Note: the PDK is modified. The flow below ran on IHP SG13G2 with a modified .lib file, in which the cells' delays, pin capacitances and power were randomly rescaled. The results are therefore not those of the original IHP SG13G2. The other PDK files (.lef, .gds, wire RC) are unchanged.

<file path="src/rtl/icache_refill_ctrl_if.sv">
// Cache-side and memory-side signals of the instruction-cache refill controller.
// The master modport is the controller; the slave modport is the cache plus memory.
interface icache_refill_ctrl_if;
    logic        miss;
    logic [31:0] fetchaddr;
    logic [31:0] ifetch;
    logic        iready;
    logic        busy;
    logic        refill_done;
    logic        timeout_err;
    logic        mem_req;
    logic [31:0] mem_addr;
    logic [31:0] mem_rdata;
    logic        mem_ack;

    modport master (
        input  miss, fetchaddr, mem_rdata, mem_ack,
        output ifetch, iready, busy, refill_done, timeout_err, mem_req, mem_addr
    );

    modport slave (
        output miss, fetchaddr, mem_rdata, mem_ack,
        input  ifetch, iready, busy, refill_done, timeout_err, mem_req, mem_addr
    );
endinterface

</file>
<file path="src/rtl/icache_refill_ctrl.sv">
// Refills one direct-mapped I-cache block from memory, word 0 upward, over req/ack.
// state   | meaning
// IDLE    | waiting for miss; latches block base on miss
// REQ     | mem_req held with stable mem_addr until ack or wait timer expiry
// DELIVER | iready pulse, ifetch carries the word captured on ack
// GAP     | spacer cycle; advance to next word or finish
// DONE    | refill_done pulse, miss ignored
module icache_refill_ctrl #(
    parameter int WORDSPERBLOCK = 4,
    parameter int TIMEOUT       = 64
) (
    input  logic                 clk,
    input  logic                 reset,
    icache_refill_ctrl_if.master bus
);
    localparam int          WCW       = $clog2(WORDSPERBLOCK);
    localparam int          TW        = $clog2(TIMEOUT + 1);
    localparam logic [31:0] BLK_MASK  = ~(32'(WORDSPERBLOCK * 4) - 32'd1);
    localparam logic [WCW-1:0] WC_LAST = WCW'(WORDSPERBLOCK - 1);
    localparam logic [TW-1:0]  WT_LOAD = TW'(TIMEOUT - 1);

    typedef enum logic [2:0] {
        S_IDLE,
        S_REQ,
        S_DELIVER,
        S_GAP,
        S_DONE
    } state_t;

    state_t         state_q, state_d;
    logic [31:0]    base_q, base_d;
    logic [WCW-1:0] wc_q, wc_d;
    logic [TW-1:0]  wt_q, wt_d;
    logic [31:0]    ifetch_q, ifetch_d;
    logic [31:0]    mem_addr_q, mem_addr_d;
    logic           iready_q, iready_d;
    logic           busy_q, busy_d;
    logic           done_q, done_d;
    logic           terr_q, terr_d;
    logic           mem_req_q, mem_req_d;

    always_comb begin
        state_d    = state_q;
        base_d     = base_q;
        wc_d       = wc_q;
        wt_d       = wt_q;
        ifetch_d   = ifetch_q;
        mem_addr_d = mem_addr_q;
        iready_d   = 1'b0;
        done_d     = 1'b0;
        terr_d     = 1'b0;

        case (state_q)
            S_IDLE: begin
                if (bus.miss) begin
                    base_d     = bus.fetchaddr & BLK_MASK;
                    mem_addr_d = bus.fetchaddr & BLK_MASK;
                    wc_d       = '0;
                    wt_d       = WT_LOAD;
                    state_d    = S_REQ;
                end
            end
            S_REQ: begin
                if (bus.mem_ack) begin
                    ifetch_d = bus.mem_rdata;
                    iready_d = 1'b1;
                    state_d  = S_DELIVER;
                end else if (wt_q == '0) begin
                    // Wait timer is a down-counter; zero means TIMEOUT unacked cycles.
                    terr_d  = 1'b1;
                    state_d = S_IDLE;
                end else begin
                    wt_d = wt_q - 1'b1;
                end
            end
            S_DELIVER: begin
                state_d = S_GAP;
            end
            S_GAP: begin
                if (wc_q == WC_LAST) begin
                    done_d  = 1'b1;
                    state_d = S_DONE;
                end else begin
                    wc_d       = wc_q + 1'b1;
                    wt_d       = WT_LOAD;
                    mem_addr_d = base_q | (32'(wc_d) << 2);
                    state_d    = S_REQ;
                end
            end
            S_DONE: begin
                state_d = S_IDLE;
            end
            default: begin
                state_d = S_IDLE;
            end
        endcase

        mem_req_d = (state_d == S_REQ);
        busy_d    = (state_d != S_IDLE);
    end

    always_ff @(posedge clk or posedge reset) begin
        if (reset) begin
            state_q    <= S_IDLE;
            base_q     <= '0;
            wc_q       <= '0;
            wt_q       <= '0;
            ifetch_q   <= '0;
            mem_addr_q <= '0;
            iready_q   <= 1'b0;
            busy_q     <= 1'b0;
            done_q     <= 1'b0;
            terr_q     <= 1'b0;
            mem_req_q  <= 1'b0;
        end else begin
            state_q    <= state_d;
            base_q     <= base_d;
            wc_q       <= wc_d;
            wt_q       <= wt_d;
            ifetch_q   <= ifetch_d;
            mem_addr_q <= mem_addr_d;
            iready_q   <= iready_d;
            busy_q     <= busy_d;
            done_q     <= done_d;
            terr_q     <= terr_d;
            mem_req_q  <= mem_req_d;
        end
    end

    assign bus.ifetch      = ifetch_q;
    assign bus.iready      = iready_q;
    assign bus.busy        = busy_q;
    assign bus.refill_done = done_q;
    assign bus.timeout_err = terr_q;
    assign bus.mem_req     = mem_req_q;
    assign bus.mem_addr    = mem_addr_q;
endmodule

</file>
<file path="src/flat_wrapper.sv">
// flat-port wrapper written by rule: the top's interface ports become plain ports
module icache_refill_ctrl_flat 
#(
    parameter int WORDSPERBLOCK = 4,
    parameter int TIMEOUT       = 64
)
  (clk, reset, bus_miss, bus_fetchaddr, bus_mem_rdata, bus_mem_ack, bus_ifetch, bus_iready, bus_busy, bus_refill_done, bus_timeout_err, bus_mem_req, bus_mem_addr);
  icache_refill_ctrl_if bus_i ();
  input  logic clk;
  input  logic reset;
  input wire logic [$bits(bus_i.miss)-1:0] bus_miss;
  input wire logic [$bits(bus_i.fetchaddr)-1:0] bus_fetchaddr;
  input wire logic [$bits(bus_i.mem_rdata)-1:0] bus_mem_rdata;
  input wire logic [$bits(bus_i.mem_ack)-1:0] bus_mem_ack;
  output wire logic [$bits(bus_i.ifetch)-1:0] bus_ifetch;
  output wire logic [$bits(bus_i.iready)-1:0] bus_iready;
  output wire logic [$bits(bus_i.busy)-1:0] bus_busy;
  output wire logic [$bits(bus_i.refill_done)-1:0] bus_refill_done;
  output wire logic [$bits(bus_i.timeout_err)-1:0] bus_timeout_err;
  output wire logic [$bits(bus_i.mem_req)-1:0] bus_mem_req;
  output wire logic [$bits(bus_i.mem_addr)-1:0] bus_mem_addr;
  assign bus_i.miss = bus_miss;
  assign bus_i.fetchaddr = bus_fetchaddr;
  assign bus_i.mem_rdata = bus_mem_rdata;
  assign bus_i.mem_ack = bus_mem_ack;
  assign bus_ifetch = bus_i.ifetch;
  assign bus_iready = bus_i.iready;
  assign bus_busy = bus_i.busy;
  assign bus_refill_done = bus_i.refill_done;
  assign bus_timeout_err = bus_i.timeout_err;
  assign bus_mem_req = bus_i.mem_req;
  assign bus_mem_addr = bus_i.mem_addr;
  icache_refill_ctrl #(.WORDSPERBLOCK(WORDSPERBLOCK), .TIMEOUT(TIMEOUT)) u_core (.clk(clk), .reset(reset), .bus(bus_i));
endmodule
</file>
<file path="config.mk">
export PLATFORM = ihp-sg13g2
export DESIGN_NAME = icache_refill_ctrl_flat
export DESIGN_NICKNAME = d
export VERILOG_FILES = /design/src/rtl/icache_refill_ctrl_if.sv /design/src/rtl/icache_refill_ctrl.sv /design/src/flat_wrapper.sv
export SDC_FILE = /design/constraint.sdc
export NUM_CORES = 1
export LEC_CHECK = 0
export ABC_AREA = 1
export BUFFER_PORTS_ARGS = -buffer_cell sg13g2_buf_2
export CAP_MARGIN = 25
export CORE_MARGIN = 25
export CORE_UTILIZATION = 41
export CTS_CLUSTER_DIAMETER = 60
export DETAILED_ROUTE_END_ITERATION = 10
export LIB_FILES = /design/modified/sg13g2_stdcell_typ_1p20V_25C.lib
export PLACE_DENSITY_LB_ADDON = 0.12
export REMOVE_ABC_BUFFERS = 1
export SYNTH_ARGS = -nofsm -noshare
export SYNTH_HDL_FRONTEND = slang
export SYNTH_SLANG_ARGS = --single-unit
</file>
<file path="constraint.sdc">
create_clock -name clk -period 6.05 [get_ports clk]
set_input_delay 1.5125 -clock clk [delete_from_list [all_inputs] [get_ports clk]]
set_output_delay 1.5125 -clock clk [all_outputs]
set_load 0.005 [all_outputs]
</file>
<file path="ihp-sg13g2_excerpts/config.mk">
# Some lines of ihp-sg13g2/config.mk
# The design's config.mk overrides what is set with ?=.
export DONT_USE_CELLS += \
sg13g2_lgcp_1 \
sg13g2_sighold \
sg13g2_slgcp_1 \
sg13g2_dfrbp_2
export IO_PLACER_V ?= Metal2
export IO_PLACER_H ?= Metal3
export CORE_MARGIN ?= 17.5
export PLACE_DENSITY ?= 0.65
export MIN_ROUTING_LAYER    ?= Metal2
export MAX_ROUTING_LAYER    ?= Metal5
</file>
<file path="ihp-sg13g2_excerpts/tech.lef">
# Some lines of ihp-sg13g2/lef/sg13g2_tech.lef
LAYER Metal2
  TYPE ROUTING ;
  DIRECTION VERTICAL ;
  PITCH 0.48 ;
  WIDTH 0.20 ;
END Metal2
LAYER Metal3
  TYPE ROUTING ;
  DIRECTION HORIZONTAL ;
  PITCH 0.42 ;
  WIDTH 0.20 ;
END Metal3
LAYER Metal4
  TYPE ROUTING ;
  DIRECTION VERTICAL ;
  PITCH 0.48 ;
  WIDTH 0.20 ;
END Metal4
LAYER Metal5
  TYPE ROUTING ;
  DIRECTION HORIZONTAL ;
  PITCH 0.42 ;
  WIDTH 0.20 ;
END Metal5
# Some lines of ihp-sg13g2/lef/sg13g2_stdcell.lef
SITE CoreSite
  CLASS CORE ;
  SIZE 0.48 BY 3.78 ;
END CoreSite
</file>
<file path="ihp-sg13g2_excerpts/setRC.tcl">
# Some lines of ihp-sg13g2/setRC.tcl
# kohm/um and pF/um, for estimates until the routed wires are extracted.
set_layer_rc -layer Metal2 -resistance 2.53519E-03 -capacitance 1.69121E-04
set_layer_rc -layer Metal3 -resistance 1.54329E-03 -capacitance 1.82832E-04
set_layer_rc -layer Metal4 -resistance 6.31424E-04 -capacitance 1.66454E-04
set_layer_rc -layer Metal5 -resistance 6.84051E-04 -capacitance 8.57431E-05
set_wire_rc -signal -resistance 2.07259E-03 -capacitance 1.73072E-04
set_wire_rc -clock -resistance 2.48603E-03 -capacitance 1.44812E-04
</file>
<file path="ihp-sg13g2_excerpts/modified/cells.lib">
/* Modified .lib (not the original IHP SG13G2 values) */
/* Excerpt of the modified library that the flow read. Cells: for some kinds of gate, the type with
   the most instances after synthesis of the first run. It also covers part of the worst setup path
   after synthesis of the first run. Delay tables are given for some arcs of that path, cut to the
   rows and columns near its slews and loads. The other tables are samples, cut to their first index
   points. Everything else is left out. */
/* /design/modified/sg13g2_stdcell_typ_1p20V_25C.lib (modified) */
library (sg13g2_stdcell_typ_1p20V_25C) {
  delay_model : table_lookup;
  capacitive_load_unit (1,pf);
  leakage_power_unit : "1pW";
  time_unit : "1ns";
  voltage_unit : "1V";
  nom_voltage : 1.2;
  power_lut_template (POWER_7x7ds1) {
    variable_1 : input_transition_time;
    variable_2 : total_output_net_capacitance;
  }
  lu_table_template (TIMING_DELAY_7x7ds1) {
    variable_1 : input_net_transition;
    variable_2 : total_output_net_capacitance;
  }
  power_lut_template (passive_POWER_7x1ds1) {
    variable_1 : input_transition_time;
  }
  cell (sg13g2_a21oi_1) {
    area : 9.072;
    cell_leakage_power : 121.346;
    pin (Y) {
      direction : "output";
      function : "!((A1*A2)+B1)";
      timing () {
        related_pin : "A1";
        timing_sense : negative_unate;
        timing_type : combinational;
        cell_rise (TIMING_DELAY_7x7ds1) {
          index_1 ("0.0186, 0.0966, 0.174");
          index_2 ("0.001, 0.0234, 0.039");
          values ( \
            "0.0530085, 0.201934, 0.303672", \
            "0.082092, 0.238613, 0.340829", \
            "0.0980124, 0.269451, 0.372968" \
          );
        }
      }
      internal_power () {
        related_pin : "B1";
        rise_power (POWER_7x7ds1) {
          index_1 ("0.0186, 0.0966, 0.174");
          index_2 ("0.001, 0.0234, 0.039");
          values ( \
            "0.00160949, 0.00193062, 0.00190099", \
            "0.00156683, 0.00175201, 0.00178648", \
            "0.00167735, 0.00169707, 0.00173977" \
          );
        }
      }
    }
    pin (A1) {
      direction : "input";
      capacitance : 0.00397837;
    }
    pin (A2) {
      direction : "input";
      capacitance : 0.00402533;
    }
    pin (B1) {
      direction : "input";
      capacitance : 0.00379934;
    }
  }
  cell (sg13g2_buf_1) {
    area : 7.2576;
    cell_leakage_power : 163.269;
    pin (X) {
      direction : "output";
      function : "A";
    }
    pin (A) {
      direction : "input";
      capacitance : 0.002535;
    }
  }
  cell (sg13g2_buf_2) {
    area : 9.072;
    pin (X) {
      direction : "output";
      function : "A";
      timing () {
        related_pin : "A";
        timing_sense : positive_unate;
        timing_type : combinational;
        cell_fall (TIMING_DELAY_7x7ds1) {
          index_1 ("0.0186, 0.0966");
          index_2 ("0.001, 0.0468, 0.078");
          values ( \
            "0.0683734, 0.137276, 0.176631", \
            "0.109008, 0.179367, 0.218817" \
          );
        }
      }
    }
    pin (A) {
      direction : "input";
      capacitance : 0.00293357;
    }
  }
  cell (sg13g2_dfrbpq_1) {
    area : 48.9888;
    cell_leakage_power : 1077.19;
    pin (Q) {
      direction : "output";
      function : "IQ";
      timing () {
        related_pin : "CLK";
        timing_sense : non_unate;
        timing_type : rising_edge;
        cell_rise (TIMING_DELAY_7x7ds1) {
          index_1 ("0.0186, 0.0966, 0.174");
          index_2 ("0.001, 0.0234");
          values ( \
            "0.190701, 0.270298", \
            "0.236537, 0.316836", \
            "0.267853, 0.348005" \
          );
        }
      }
    }
    pin (CLK) {
      direction : "input";
      capacitance : 0.0034898;
      internal_power () {
        rise_power (passive_POWER_7x1ds1) {
          index_1 ("0.0186, 0.0966, 0.174");
          values ( \
            "0.00729089, 0.00703593, 0.00705335" \
          );
        }
      }
    }
    pin (D) {
      direction : "input";
      capacitance : 0.00178872;
    }
    pin (RESET_B) {
      direction : "input";
      capacitance : 0.00640919;
    }
    ff (IQ,IQN) {
      clear : "RESET_B'";
      clocked_on : "CLK";
      next_state : "D";
    }
  }
  cell (sg13g2_inv_1) {
    area : 5.4432;
    cell_leakage_power : 107.735;
    pin (Y) {
      direction : "output";
      function : "!(A)";
    }
    pin (A) {
      direction : "input";
      capacitance : 0.00309685;
    }
  }
  cell (sg13g2_inv_2) {
    area : 7.2576;
    pin (Y) {
      direction : "output";
      function : "!(A)";
      timing () {
        related_pin : "A";
        timing_sense : negative_unate;
        timing_type : combinational;
        cell_fall (TIMING_DELAY_7x7ds1) {
          index_1 ("0.0966, 0.174");
          index_2 ("0.001, 0.0468, 0.078");
          values ( \
            "0.047221, 0.161804, 0.213955", \
            "0.0592878, 0.208642, 0.269945" \
          );
        }
      }
    }
    pin (A) {
      direction : "input";
      capacitance : 0.00612887;
    }
  }
  cell (sg13g2_mux2_1) {
    area : 18.144;
    cell_leakage_power : 539.482;
    pin (X) {
      direction : "output";
      function : "(!S*A0)+(S*A1)";
      timing () {
        related_pin : "A0";
        timing_sense : positive_unate;
        timing_type : combinational;
        cell_rise (TIMING_DELAY_7x7ds1) {
          index_1 ("0.0186, 0.0966, 0.174");
          index_2 ("0.001, 0.0234");
          values ( \
            "0.113533, 0.215019", \
            "0.164568, 0.266532", \
            "0.199297, 0.302544" \
          );
        }
      }
    }
    pin (A0) {
      direction : "input";
      capacitance : 0.00308641;
    }
    pin (A1) {
      direction : "input";
      capacitance : 0.00320192;
    }
    pin (S) {
      direction : "input";
      capacitance : 0.00560584;
    }
  }
  cell (sg13g2_nand2_1) {
    area : 7.2576;
    cell_leakage_power : 108.869;
    pin (Y) {
      direction : "output";
      function : "!(A*B)";
    }
    pin (A) {
      direction : "input";
      capacitance : 0.00372285;
    }
    pin (B) {
      direction : "input";
      capacitance : 0.00384177;
    }
  }
  cell (sg13g2_nand2_2) {
    area : 10.8864;
    pin (Y) {
      direction : "output";
      function : "!(A*B)";
      timing () {
        related_pin : "B";
        timing_sense : negative_unate;
        timing_type : combinational;
        cell_rise (TIMING_DELAY_7x7ds1) {
          index_1 ("0.0186, 0.0966, 0.174");
          index_2 ("0.001, 0.0468");
          values ( \
            "0.0433184, 0.158971", \
            "0.08584, 0.234967", \
            "0.107711, 0.295761" \
          );
        }
      }
    }
    pin (A) {
      direction : "input";
      capacitance : 0.00721319;
    }
    pin (B) {
      direction : "input";
      capacitance : 0.00736994;
    }
  }
  cell (sg13g2_nor2_1) {
    area : 7.2576;
    cell_leakage_power : 169.993;
    pin (Y) {
      direction : "output";
      function : "!(A+B)";
      timing () {
        related_pin : "A";
        timing_sense : negative_unate;
        timing_type : combinational;
        cell_fall (TIMING_DELAY_7x7ds1) {
          index_1 ("0.0966, 0.174");
          index_2 ("0.001, 0.0234");
          values ( \
            "0.065839, 0.157756", \
            "0.0851365, 0.203066" \
          );
        }
      }
      timing () {
        related_pin : "B";
        timing_sense : negative_unate;
        timing_type : combinational;
        cell_rise (TIMING_DELAY_7x7ds1) {
          index_1 ("0.0186, 0.0966");
          index_2 ("0.001, 0.0234, 0.039");
          values ( \
            "0.0453679, 0.214892, 0.330211", \
            "0.0746474, 0.260081, 0.375528" \
          );
        }
      }
      internal_power () {
        related_pin : "B";
        rise_power (POWER_7x7ds1) {
          index_1 ("0.0186, 0.0966");
          index_2 ("0.001, 0.0234, 0.039");
          values ( \
            "0.00171762, 0.00203889, 0.00204082", \
            "0.00165348, 0.00184412, 0.00187143" \
          );
        }
      }
    }
    pin (A) {
      direction : "input";
      capacitance : 0.00322312;
    }
    pin (B) {
      direction : "input";
      capacitance : 0.0030942;
    }
  }
  cell (sg13g2_nor3_1) {
    area : 9.072;
    pin (Y) {
      direction : "output";
      function : "!(A+B+C)";
      timing () {
        related_pin : "B";
        timing_sense : negative_unate;
        timing_type : combinational;
        cell_rise (TIMING_DELAY_7x7ds1) {
          index_1 ("0.0186, 0.0966");
          index_2 ("0.001, 0.0234");
          values ( \
            "0.0913009, 0.345811", \
            "0.123498, 0.382584" \
          );
        }
      }
    }
    pin (A) {
      direction : "input";
      capacitance : 0.00319164;
    }
    pin (B) {
      direction : "input";
      capacitance : 0.0032036;
    }
    pin (C) {
      direction : "input";
      capacitance : 0.00307269;
    }
  }
  cell (sg13g2_o21ai_1) {
    area : 9.072;
    cell_leakage_power : 126.64;
    pin (Y) {
      direction : "output";
      function : "!((A1+A2)*B1)";
      timing () {
        related_pin : "A1";
        timing_sense : negative_unate;
        timing_type : combinational;
        cell_rise (TIMING_DELAY_7x7ds1) {
          index_1 ("0.0186, 0.0966, 0.174");
          index_2 ("0.001, 0.0234");
          values ( \
            "0.0895676, 0.29966", \
            "0.127767, 0.343083", \
            "0.152605, 0.380245" \
          );
        }
      }
    }
    pin (A1) {
      direction : "input";
      capacitance : 0.00330412;
    }
    pin (A2) {
      direction : "input";
      capacitance : 0.00327379;
    }
    pin (B1) {
      direction : "input";
      capacitance : 0.00314544;
    }
  }
  cell (sg13g2_tielo) {
    area : 7.2576;
    cell_leakage_power : 82.7226;
    pin (L_LO) {
      direction : "output";
      function : "0";
    }
  }
}
</file>
Results with the modified .lib:
The excerpt's cells in the synthesized netlist of the first run
{"cell_type": "dfrbpq_1", "count": 104, "total_area_um2": 5094.8}
{"cell_type": "nor2_1", "count": 102, "total_area_um2": 740.3}
{"cell_type": "a21oi_1", "count": 70, "total_area_um2": 635.0}
{"cell_type": "inv_1", "count": 44, "total_area_um2": 239.5}
{"cell_type": "mux2_1", "count": 32, "total_area_um2": 580.6}
{"cell_type": "nor3_1", "count": 15, "total_area_um2": 136.1}
{"cell_type": "buf_1", "count": 13, "total_area_um2": 94.3}
{"cell_type": "buf_2", "count": 7, "total_area_um2": 63.5}
{"cell_type": "nand2_1", "count": 4, "total_area_um2": 29.0}
{"cell_type": "nand2_2", "count": 2, "total_area_um2": 21.8}
{"cell_type": "inv_2", "count": 2, "total_area_um2": 14.5}
{"cell_type": "o21ai_1", "count": 1, "total_area_um2": 9.1}
{"cell_type": "tielo", "count": 1, "total_area_um2": 7.3}
{"cell_type": "types not in the excerpt (10)", "count": 40, "total_area_um2": 477.1}
{"cell_type": "total", "count": 437, "total_area_um2": 8143.0}

Worst setup path after synthesis of the first run, arc by arc
Ideal clock, no wire load.
{"block": "synth_launch", "kind": "input-to-reg", "port_arrival_ns": 1.5125}
{"cell_type": "nand2_2", "arc": "B to Y", "edges": "fall to rise", "input_transition_ns": 0.0000, "load_pF": 0.0272, "cell_delay_ns": 0.0949}
{"cell_type": "inv_2", "arc": "A to Y", "edges": "rise to fall", "input_transition_ns": 0.1233, "load_pF": 0.0166, "cell_delay_ns": 0.0944}
{"cell_type": "nor2_1", "arc": "B to Y", "edges": "fall to rise", "input_transition_ns": 0.0673, "load_pF": 0.0123, "cell_delay_ns": 0.1542}
{"cell_type": "inv_2", "arc": "A to Y", "edges": "rise to fall", "input_transition_ns": 0.1586, "load_pF": 0.0237, "cell_delay_ns": 0.1276}
{"cell_type": "buf_2", "arc": "A to X", "edges": "fall to fall", "input_transition_ns": 0.0918, "load_pF": 0.0310, "cell_delay_ns": 0.1524}
{"cell_type": "nor3_1", "arc": "B to Y", "edges": "fall to rise", "input_transition_ns": 0.0676, "load_pF": 0.0032, "cell_delay_ns": 0.1367}
{"cell_type": "nor2_1", "arc": "A to Y", "edges": "rise to fall", "input_transition_ns": 0.1268, "load_pF": 0.0018, "cell_delay_ns": 0.0770}
{"block": "synth_path_end", "t_arrival_ns": 2.3497, "required_ns": 5.8942, "setup_slack_ns": 3.5445}

Results with the modified .lib:
==> results.json, run 1 <==
{
  "fmax_mhz": 320.2,
  "grt_max_degree": 17,
  "firstDrtPassIters": 4,
  "peakVddDrop_v": 0.003237,
  "tns_ps": 0,
  "min_period_ps": 3123,
  "final_antenna_net_count": 0,
  "max_cap_violations": 0,
  "dieArea_mm2": 0.03645,
  "cts_tree": "done",
  "syn_inst": 437,
  "drive_gt1_share_pct": 27.11,
  "cp.required_ps": 6240,
  "cts_sinks": 104,
  "clock_latency_ps": 360,
  "grt_use_total_pct": 5.984,
  "syn_to_final_growth_pct": 26.83,
  "r2r_start": "u_core.state_q[0]",
  "ff2ff_setup_slack_ps": 3500,
  "hold_depth": 2,
  "crit_path_frequent_cell": "buf_1",
  "end_kind": "flip-flop",
  "max_slew_margin_pct": 78.66,
  "hp-class": "reg2reg",
  "ys_ff_latch": 104,
  "rsz0062_at_grt": "false",
  "final_nets": 678,
  "path_clk_slew_ps": 40,
  "numCtsBuffers": 17,
  "grt_pass1_wl_um": 24560,
  "drt-wirelength-per-cell_um": 25.51,
  "skew_ps": 14.63,
  "clockBufferDepth": 2,
  "io_pins": 137,
  "seqCellArea_mm2": 0.005095,
  "drc": 0,
  "worstMarginPinSlew_ps": 535.1,
  "portBuffers": 130,
  "yosys_warnings": 1,
  "worstPathArrival_ps": 3320,
  "cts_max_level": 4,
  "power.density_mw_per_mm2": 215.9,
  "gp_congestion": 0.5389,
  "critical_path.max_stage_delay_ps": 260,
  "status": "finished, violations left",
  "hold_buffers": 0,
  "grt_overflow": 0,
  "holdPathEnd": "u_core.base_q[9]",
  "highest_layer": "Metal4",
  "critPathKind": "in2reg",
  "post-route-period-util_pct": 51.62,
  "violations": "fanout limit",
  "final_common_cell": "buf_2",
  "synth_area_mm2": 0.008143,
  "root_buffer": "buf_8",
  "core_area_mm2": 0.01907,
  "min_from": "u_core.base_q[9]",
  "final_core_util_pct": 54.15,
  "finalWirelength_um": 15720,
  "fillers": 1103,
  "yosys_most_used_dff": "dfrbpq_1",
  "p_leak_nw": 915.3,
  "cts_setup_buffers": 0,
  "hold_viol_final": 0,
  "regToRegEndpoint": "u_core.bus.ifetch[30]",
  "crit_path_top_delay_cell": "nand2_2",
  "path_cells": "buf_2, nand2_2, inv_2, nor2_1, inv_2, buf_1, buf_1, buf_1, buf_1, nor2_1, a21oi_1",
  "initial_core_util_pct": 42.69,
  "synth.distinct_cells": 23,
  "setup-violations-final": 0,
  "p_total_mw": 2.229,
  "fp.dieH_um": 190.9,
  "dr.first_iter.drc_count": 140,
  "die_w_um": 190.9,
  "dr_wl_metal4_um": 22,
  "grt_pass1_vias": 3586,
  "metal3_length_um": 6554,
  "vias": 3241,
  "r2r_cells": 8,
  "ys_seq_area_share_pct": 62.57,
  "critPathMaxFanout": 8,
  "cp-start-kind": "input port",
  "n_tap_cell": 0,
  "antenna_found_initial": 0,
  "multiInputGateArea_mm2": 0.002575,
  "avgSynthCellArea_um2": 18.63,
  "cts_resized": 0,
  "most-common-layout-cells": "buf_2 (130), dfrbpq_1 (104), nor2_1 (102)",
  "drv_fanout": 1,
  "num_rows": 36,
  "vias_per_cell": 5.261,
  "post-dp-hpwl_um": 12800,
  "fin_hold_ws_ps": 379.1,
  "wl_metal2_um": 9141,
  "final-max-slew-violation-count": 0,
  "n_antenna_cell": 0
}
-- worst max path at each step --
stage                     startpoint                      end  slack, ps  depth (start not counted)
after global routing        bus_miss  u_core.bus.mem_addr[28]       2670                         11
after detailed placement    bus_miss  u_core.bus.mem_addr[27]       2530                         11
after floorplan                reset        u_core.base_q[10]       1100                          1
final                       bus_miss  u_core.bus.mem_addr[28]       2930                         11
after global placement      bus_miss  u_core.bus.mem_addr[28]       2600                         11
after CTS                   bus_miss  u_core.bus.mem_addr[28]       2900                         11
-- stage by stage --
stage                     instance area [um^2]  instances  setup WS, ps
after global placement                    9462        591          2596
after global routing                     10330        616          2665
after floorplan                           7949        415          1096
final                                    10330        616          2927
after detailed placement                  9462        591          2529
after CTS                                10330        616          2900
-- Yosys cell counts, types with 3 or more instances --
master / number / area share, %
a21o_1: 16 / 2.5
a21oi_1: 70 / 7.8
buf_1: 13 / 1.2
buf_2: 7 / 0.78
buf_4: 3 / 0.53
dfrbpq_1: 104 / 63
inv_1: 44 / 2.9
mux2_1: 32 / 7.1
nand2_1: 4 / 0.36
nor2_1: 102 / 9.1
nor2b_1: 12 / 1.3
nor3_1: 15 / 1.7
-- layout make-up --
cell class	count	area share [%]
timing repair buffer	176	14.65
inverter	47	2.565
sequential	104	49.33
tie	2	0.1405
multi-input combinational	262	24.93
clock buffer	25	8.380
-- sequential cells by signal (all words and copies together), names as in the netlist --
signal and cells:
u_core.state_q 2, u_core.base_q 28, u_core.bus.refill_done 1, u_core.wt_q 7, u_core.bus.mem_addr 29, u_core.bus.iready 1, u_core.bus.mem_req 1, u_core.bus.ifetch 32
u_core.bus.timeout_err 1, u_core.bus.busy 1, u_core.wc_q 1
-- routing by layer --
layer	global-route usage (%)	vias to the layer above
Metal2	15.59	1392
Metal4	0	0
Metal3	9.066	8
Metal5	0	-
Metal1	-	1841
-- cells by family (layout without fill, tap and decap cells) --
logic type             after synthesis  count (layout)  synth area share [%]
AO/OA/AOI/OAI                       89              89                 10.72
flip-flops                         104             104                 62.57
AND/OR/NAND/NOR                    141             141                 13.77
other                                1               2               0.08913
buffers and inverters               70             248                 5.726
multiplexers                        32              32                 7.130
-- worst max-delay path: cells and delay by family --
kind	cells	cell delay (ps)
and+or+nand+nor	3	490
buffers and inverters	7	1210
AOI/OAI and AO/OA	1	80
-- power breakdown --
| part | switching, mW | internal (mW) |
|---|---|---|
| Sequential | 0.0967 | 0.888 |
| Clock | 0.226 | 0.397 |
| Combinational | 0.354 | 0.266 |
Note: power is estimated with default switching activity, not from simulation.
==> run 2: changes to the inputs <==
- clock period: 6.05 -> 2.7 ns (I/O delays scaled with it)
Results with the modified .lib:
==> results.json, run 2 (synthesis results as in run 1) <==
{
  "peakVddDrop_v": 0.005132,
  "gp_congestion": 0.5471,
  "cp.required_ps": 2910,
  "rsz0062_at_grt": "false",
  "hold_viol_final": 0,
  "min_period_ps": 1995,
  "cts_tree": "done",
  "final-max-slew-violation-count": 0,
  "max_cap_violations": 0,
  "cts_max_level": 4,
  "dr.first_iter.drc_count": 84,
  "end_kind": "flip-flop",
  "io_pins": 137,
  "hold_buffers": 0,
  "n_antenna_cell": 0,
  "most-common-layout-cells": "buf_2 (131), dfrbpq_1 (104), nor2_1 (102)",
  "drt-wirelength-per-cell_um": 25.71,
  "wl_metal2_um": 9110,
  "post-route-period-util_pct": 73.91,
  "largest_register_ffs": 32,
  "grt_pass1_wl_um": 24170,
  "grt_max_degree": 17,
  "dpl_cell_area_mm2": 0.009522,
  "crit_path_top_delay_cell": "mux2_1",
  "worstMarginPinSlew_ps": 317.4,
  "skew_ps": 12.61,
  "final_antenna_net_count": 0,
  "final_nets": 686,
  "drive_gt1_share_pct": 26.92,
  "crit_path_frequent_cell": "inv_1",
  "final_area_mm2": 0.01039,
  "dieArea_mm2": 0.03645,
  "root_buffer": "buf_8",
  "initial_core_util_pct": 42.69,
  "fp.dieH_um": 190.9,
  "setup-violations-final": 0,
  "vias": 3326,
  "cts_resized": 0,
  "finalWirelength_um": 16050,
  "critPathMaxFanout": 8,
  "final_common_cell": "buf_2",
  "fmax_mhz": 501.1,
  "metal3_length_um": 6837,
  "status": "finished, violations left",
  "vias_per_cell": 5.330,
  "syn_to_final_growth_pct": 27.56,
  "max_slew_margin_pct": 87.34,
  "hp-class": "reg2reg",
  "clock_latency_ps": 360,
  "pre_cts_ws_ps": 471.9,
  "n_tap_cell": 0,
  "drv_fanout": 1,
  "cts_setup_buffers": 0,
  "clockBufferDepth": 2,
  "firstDrtPassIters": 4,
  "core_area_mm2": 0.01907,
  "violations": "fanout limit",
  "dr_wl_metal4_um": 99,
  "path_clk_slew_ps": 40,
  "grt_pass1_vias": 3584,
  "grt_overflow": 0,
  "post-dp-hpwl_um": 13010,
  "portBuffers": 130,
  "critical_path.max_stage_delay_ps": 330,
  "fin_ws_ps": 704.5,
  "antenna_found_initial": 0,
  "die_w_um": 190.9,
  "worstPathArrival_ps": 2200,
  "cp-start-kind": "flip-flop",
  "num_rows": 36,
  "power.density_mw_per_mm2": 481.2,
  "path_cells": "inv_1, nor3_1, inv_1, nor2_1, buf_2, buf_1, mux2_1",
  "p_leak_nw": 919.0,
  "critPathKind": "reg2reg",
  "cts_sinks": 104,
  "numCtsBuffers": 17,
  "drc": 0,
  "grt_use_total_pct": 5.997
}
-- run 2: changes by cell type in the layout (fill, tap and decap cells not counted) --
| cell | change |
|---|---|
| buf_1 | +7 |
| buf_2 | +1 |
-- run 2: final cells by class --
type | instances | area [um^2]
Fill cell | 1079 | 8686
Inverter | 47 | 264.9
Tie cell | 2 | 14.52
Timing Repair Buffer | 184 | 1573
Sequential cell | 104 | 5095
Clock buffer | 25 | 865.5
Multi-Input combinational cell | 262 | 2575
-- run 2: metrics by stage --
stage	util (%)	setup TNS [ps]	instances	total power, mW	hold WS (ps)
4_1_cts	54.46	0	624	5.093	381.6
6_report	54.46	0	624	4.999	379.5
3_3_place_gp	49.89	0	598	3.624	364.2
5_1_grt	54.46	0	624	5.346	392.8
3_5_place_dp	49.92	0	599	3.667	368.1
2_1_floorplan	-	-178040	415	3.025	350.9
-- run 2: path summary, 6_finish.rpt --
check | startpoint | endpoint | slack, ps | cells after the start
hold reg to reg | u_core.base_q[9] | u_core.base_q[9] | 380 | 2
max in group asynchronous | reset | u_core.bus.ifetch[23] | 1200 | 5
setup / recovery | u_core.state_q[0] | u_core.bus.ifetch[29] | 700 | 7
setup reg to reg | u_core.state_q[0] | u_core.bus.ifetch[29] | 700 | 7
min in group asynchronous | reset | u_core.bus.mem_addr[3] | 740 | 2
hold / removal | u_core.base_q[9] | u_core.base_q[9] | 380 | 2
-- run 2: power breakdown --
group	total (mW)	switching (mW)	internal, mW
Sequential	2.21	0.219	1.99
Combinational	1.39	0.791	0.601
Clock	1.40	0.505	0.890
-- run 2: critical path, delay by kind of cell, from the launching register on --
kind	cells	cell delay, ps
multiplexers	1	330
flip-flops	1	250
AND/OR/NAND/NOR	2	400
buffers and inverters	4	870
-- run 2: metal layers --
metal / vias up / part of all wire, % / track usage (%)
Metal1: 1871 / - / -
Metal2: 1436 / 57 / 15.47
Metal3: 19 / 43 / 9.208
Metal4: 0 / 0.62 / 0
Metal5: - / 0 / 0
==> run 3: changes to the inputs <==
- ABC_AREA: 1 -> 0
- clock period: 2.7 -> 1.8 ns (I/O delays scaled with it)
Results with the modified .lib:
==> results.json, run 3 <==
{
  "multiInputGateArea_mm2": 0.002649,
  "dieArea_mm2": 0.03579,
  "yosys_warnings": 1,
  "ff2ff_setup_slack_ps": 170,
  "post-dp-hpwl_um": 12800,
  "initial_core_util_pct": 42.07,
  "final-max-slew-violation-count": 0,
  "min_period_ps": 1631,
  "drive_gt1_share_pct": 38.99,
  "pre_cts_ws_ps": -14.48,
  "skew_ps": 3.151,
  "post-route-period-util_pct": 90.64,
  "drv_fanout": 1,
  "path_cells": "nor4_2, nand2_2, o21ai_1, nor2b_2, buf_1, a221oi_1",
  "p_leak_nw": 940.9,
  "firstDrtPassIters": 4,
  "ys_ff_latch": 104,
  "synth_area_mm2": 0.007942,
  "peakVddDrop_v": 0.007407,
  "fin_hold_ws_ps": 347.5,
  "yosysTopAreaCell": "dfrbpq_1",
  "fin_ws_ps": 168.6,
  "grt_use_total_pct": 6.074,
  "fillers": 983,
  "vias_per_cell": 5.699,
  "final_antenna_net_count": 0,
  "globalRoutemetal4Util_pct": 0,
  "io_pins": 137,
  "critical_path.max_stage_delay_ps": 280,
  "grt_pass1_vias": 3219,
  "fmax_mhz": 613.0,
  "path_clk_slew_ps": 40,
  "n_antenna_cell": 0,
  "numCtsBuffers": 17,
  "critPathKind": "reg2reg",
  "cts_max_level": 4,
  "largest_register_ffs": 32,
  "synthMostInstantiatedCell": "mux2_1",
  "critPathMaxFanout": 4,
  "dr.first_iter.drc_count": 117,
  "rsz0062_at_grt": "false",
  "final_common_cell": "buf_2",
  "fp.dieH_um": 189.2,
  "grt_pass1_wl_um": 23650,
  "final_area_mm2": 0.01043,
  "antenna_found_initial": 0,
  "status": "finished, violations left",
  "most-common-layout-cells": "buf_2 (144), mux2_1 (117), dfrbpq_1 (103)",
  "final_core_util_pct": 55.24,
  "drc": 0,
  "power.density_mw_per_mm2": 780.3,
  "worstPathArrival_ps": 1820,
  "clock_latency_ps": 350,
  "grt_util_metal3_pct": 9.460,
  "gp_congestion": 0.5564,
  "num_rows": 36,
  "synth_common_cells": "mux2_1 (117), dfrbpq_1 (104), buf_2 (11), inv_1 (8), nor2_1 (7)",
  "busiest_layer": "Metal2",
  "core_area_mm2": 0.01888,
  "end_kind": "flip-flop",
  "die_w_um": 189.2,
  "syn_inst": 296,
  "setup-violations-final": 0,
  "syn_to_final_growth_pct": 31.30,
  "grt_max_degree": 17,
  "seqCellArea_mm2": 0.005097,
  "final_nets": 557,
  "clockBufferDepth": 2,
  "crit_path_top_delay_cell": "nor2b_2",
  "synth.distinct_cells": 30,
  "drt-wirelength-per-cell_um": 32.35,
  "hold_buffers": 0,
  "cp-start-kind": "flip-flop",
  "max_slew_margin_pct": 87.74,
  "cts_tree": "done",
  "hold_viol_final": 0,
  "yosys-top-cells-area": "dfrbpq_1 (64%), mux2_1 (27%), buf_2 (1.3%), a221oi_1 (1.1%), nor2_1 (0.64%)",
  "cp.required_ps": 1990,
  "dp.cells": 461,
  "yosys_most_used_dff": "dfrbpq_1",
  "root_buffer": "buf_8",
  "metal2_usage_pct": 15.50,
  "cts_sinks": 104,
  "fin_cells": 495,
  "vias": 2821,
  "max_cap_violations": 0,
  "violations": "fanout limit",
  "avgSynthCellArea_um2": 26.83,
  "ys_seq_area_share_pct": 64.15,
  "grt_overflow": 0,
  "hp-class": "reg2reg",
  "finalWirelength_um": 16020,
  "synth.top_cell.area_share_pct": 64.15,
  "dpl_cell_area_mm2": 0.009478,
  "n_tap_cell": 0,
  "portBuffers": 130,
  "worstMarginPinSlew_ps": 307.3
}
[run 3: cell count changes after synthesis, moves of 14 or more]
cell and delta:
mux2_1 +85, nor3_1 -14, a21oi_1 -66, nor2_1 -95, a21o_1 -14, inv_1 -36
[run 3: repair_timing]
action                                  CTS  global route
setup buffers                             0             9
endpoints found under the setup margin    0            32
gates resized for setup                   0             4
[run 3: report_power, final]
part	total, mW	internal [mW]	switching (mW)
Clock	2.10	1.34	0.764
Sequential	3.43	3.06	0.370
Combinational	2.61	1.50	1.11
[run 3: metal layers]
layer | vias up | routed length [um] | share of wire, %
Metal2 | 1288 | 9234 | 58
Metal1 | 1529 | - | -
Metal3 | 4 | 6765 | 42
Metal4 | 0 | 15 | 0.094
Metal5 | - | 0 | 0
[run 3: stage by stage]
step | power, mW | TNS [ps]
after floorplan | 5.203 | -317600
after global placement | 6.025 | -45.85
after detailed placement | 6.058 | -36.73
after CTS | 8.204 | 0
after global routing | 8.629 | 0
final | 8.137 | 0
[run 3: worst max-delay path, delay by kind of cell, from the launching register on]
kind / cells / cell delay [ps]
compound gates: 2 / 340
simple gates: 3 / 730
flops: 1 / 250
buf+inv: 1 / 140
[run 3: worst paths after layout]
kind / start / depth (start not counted) / to
hold reg to reg: u_core.wt_q[6] / 1 / u_core.wt_q[6]
setup / recovery: u_core.wt_q[1] / 6 / u_core.wt_q[3]
max in group asynchronous: reset / 4 / u_core.bus.timeout_err
setup reg to reg: u_core.wt_q[1] / 6 / u_core.wt_q[3]
min in group asynchronous: reset / 2 / u_core.bus.ifetch[5]
hold / removal: u_core.wt_q[6] / 1 / u_core.wt_q[6]
[run 3: logic make-up (layout without fill, tap and decap cells)]
| logic type | after synthesis | after routing | share of synthesized area [%] |
|---|---|---|---|
| and+or+nand+nor | 34 | 34 | 4.318 |
| other | 1 | 2 | 0.09139 |
| AOI/OAI and AO/OA | 15 | 15 | 2.216 |
| muxes | 117 | 117 | 26.73 |
| DFF | 104 | 104 | 64.15 |
| buffers and inverters | 25 | 223 | 2.490 |
[run 3: cell type report]
| type | count | share of cell area (%) |
|---|---|---|
| sequential | 104 | 48.88 |
| multi-input combinational | 166 | 25.40 |
| timing repair buffer | 189 | 16.76 |
| tie | 2 | 0.1392 |
| clock buffer | 25 | 8.300 |
| inverter | 9 | 0.5220 |
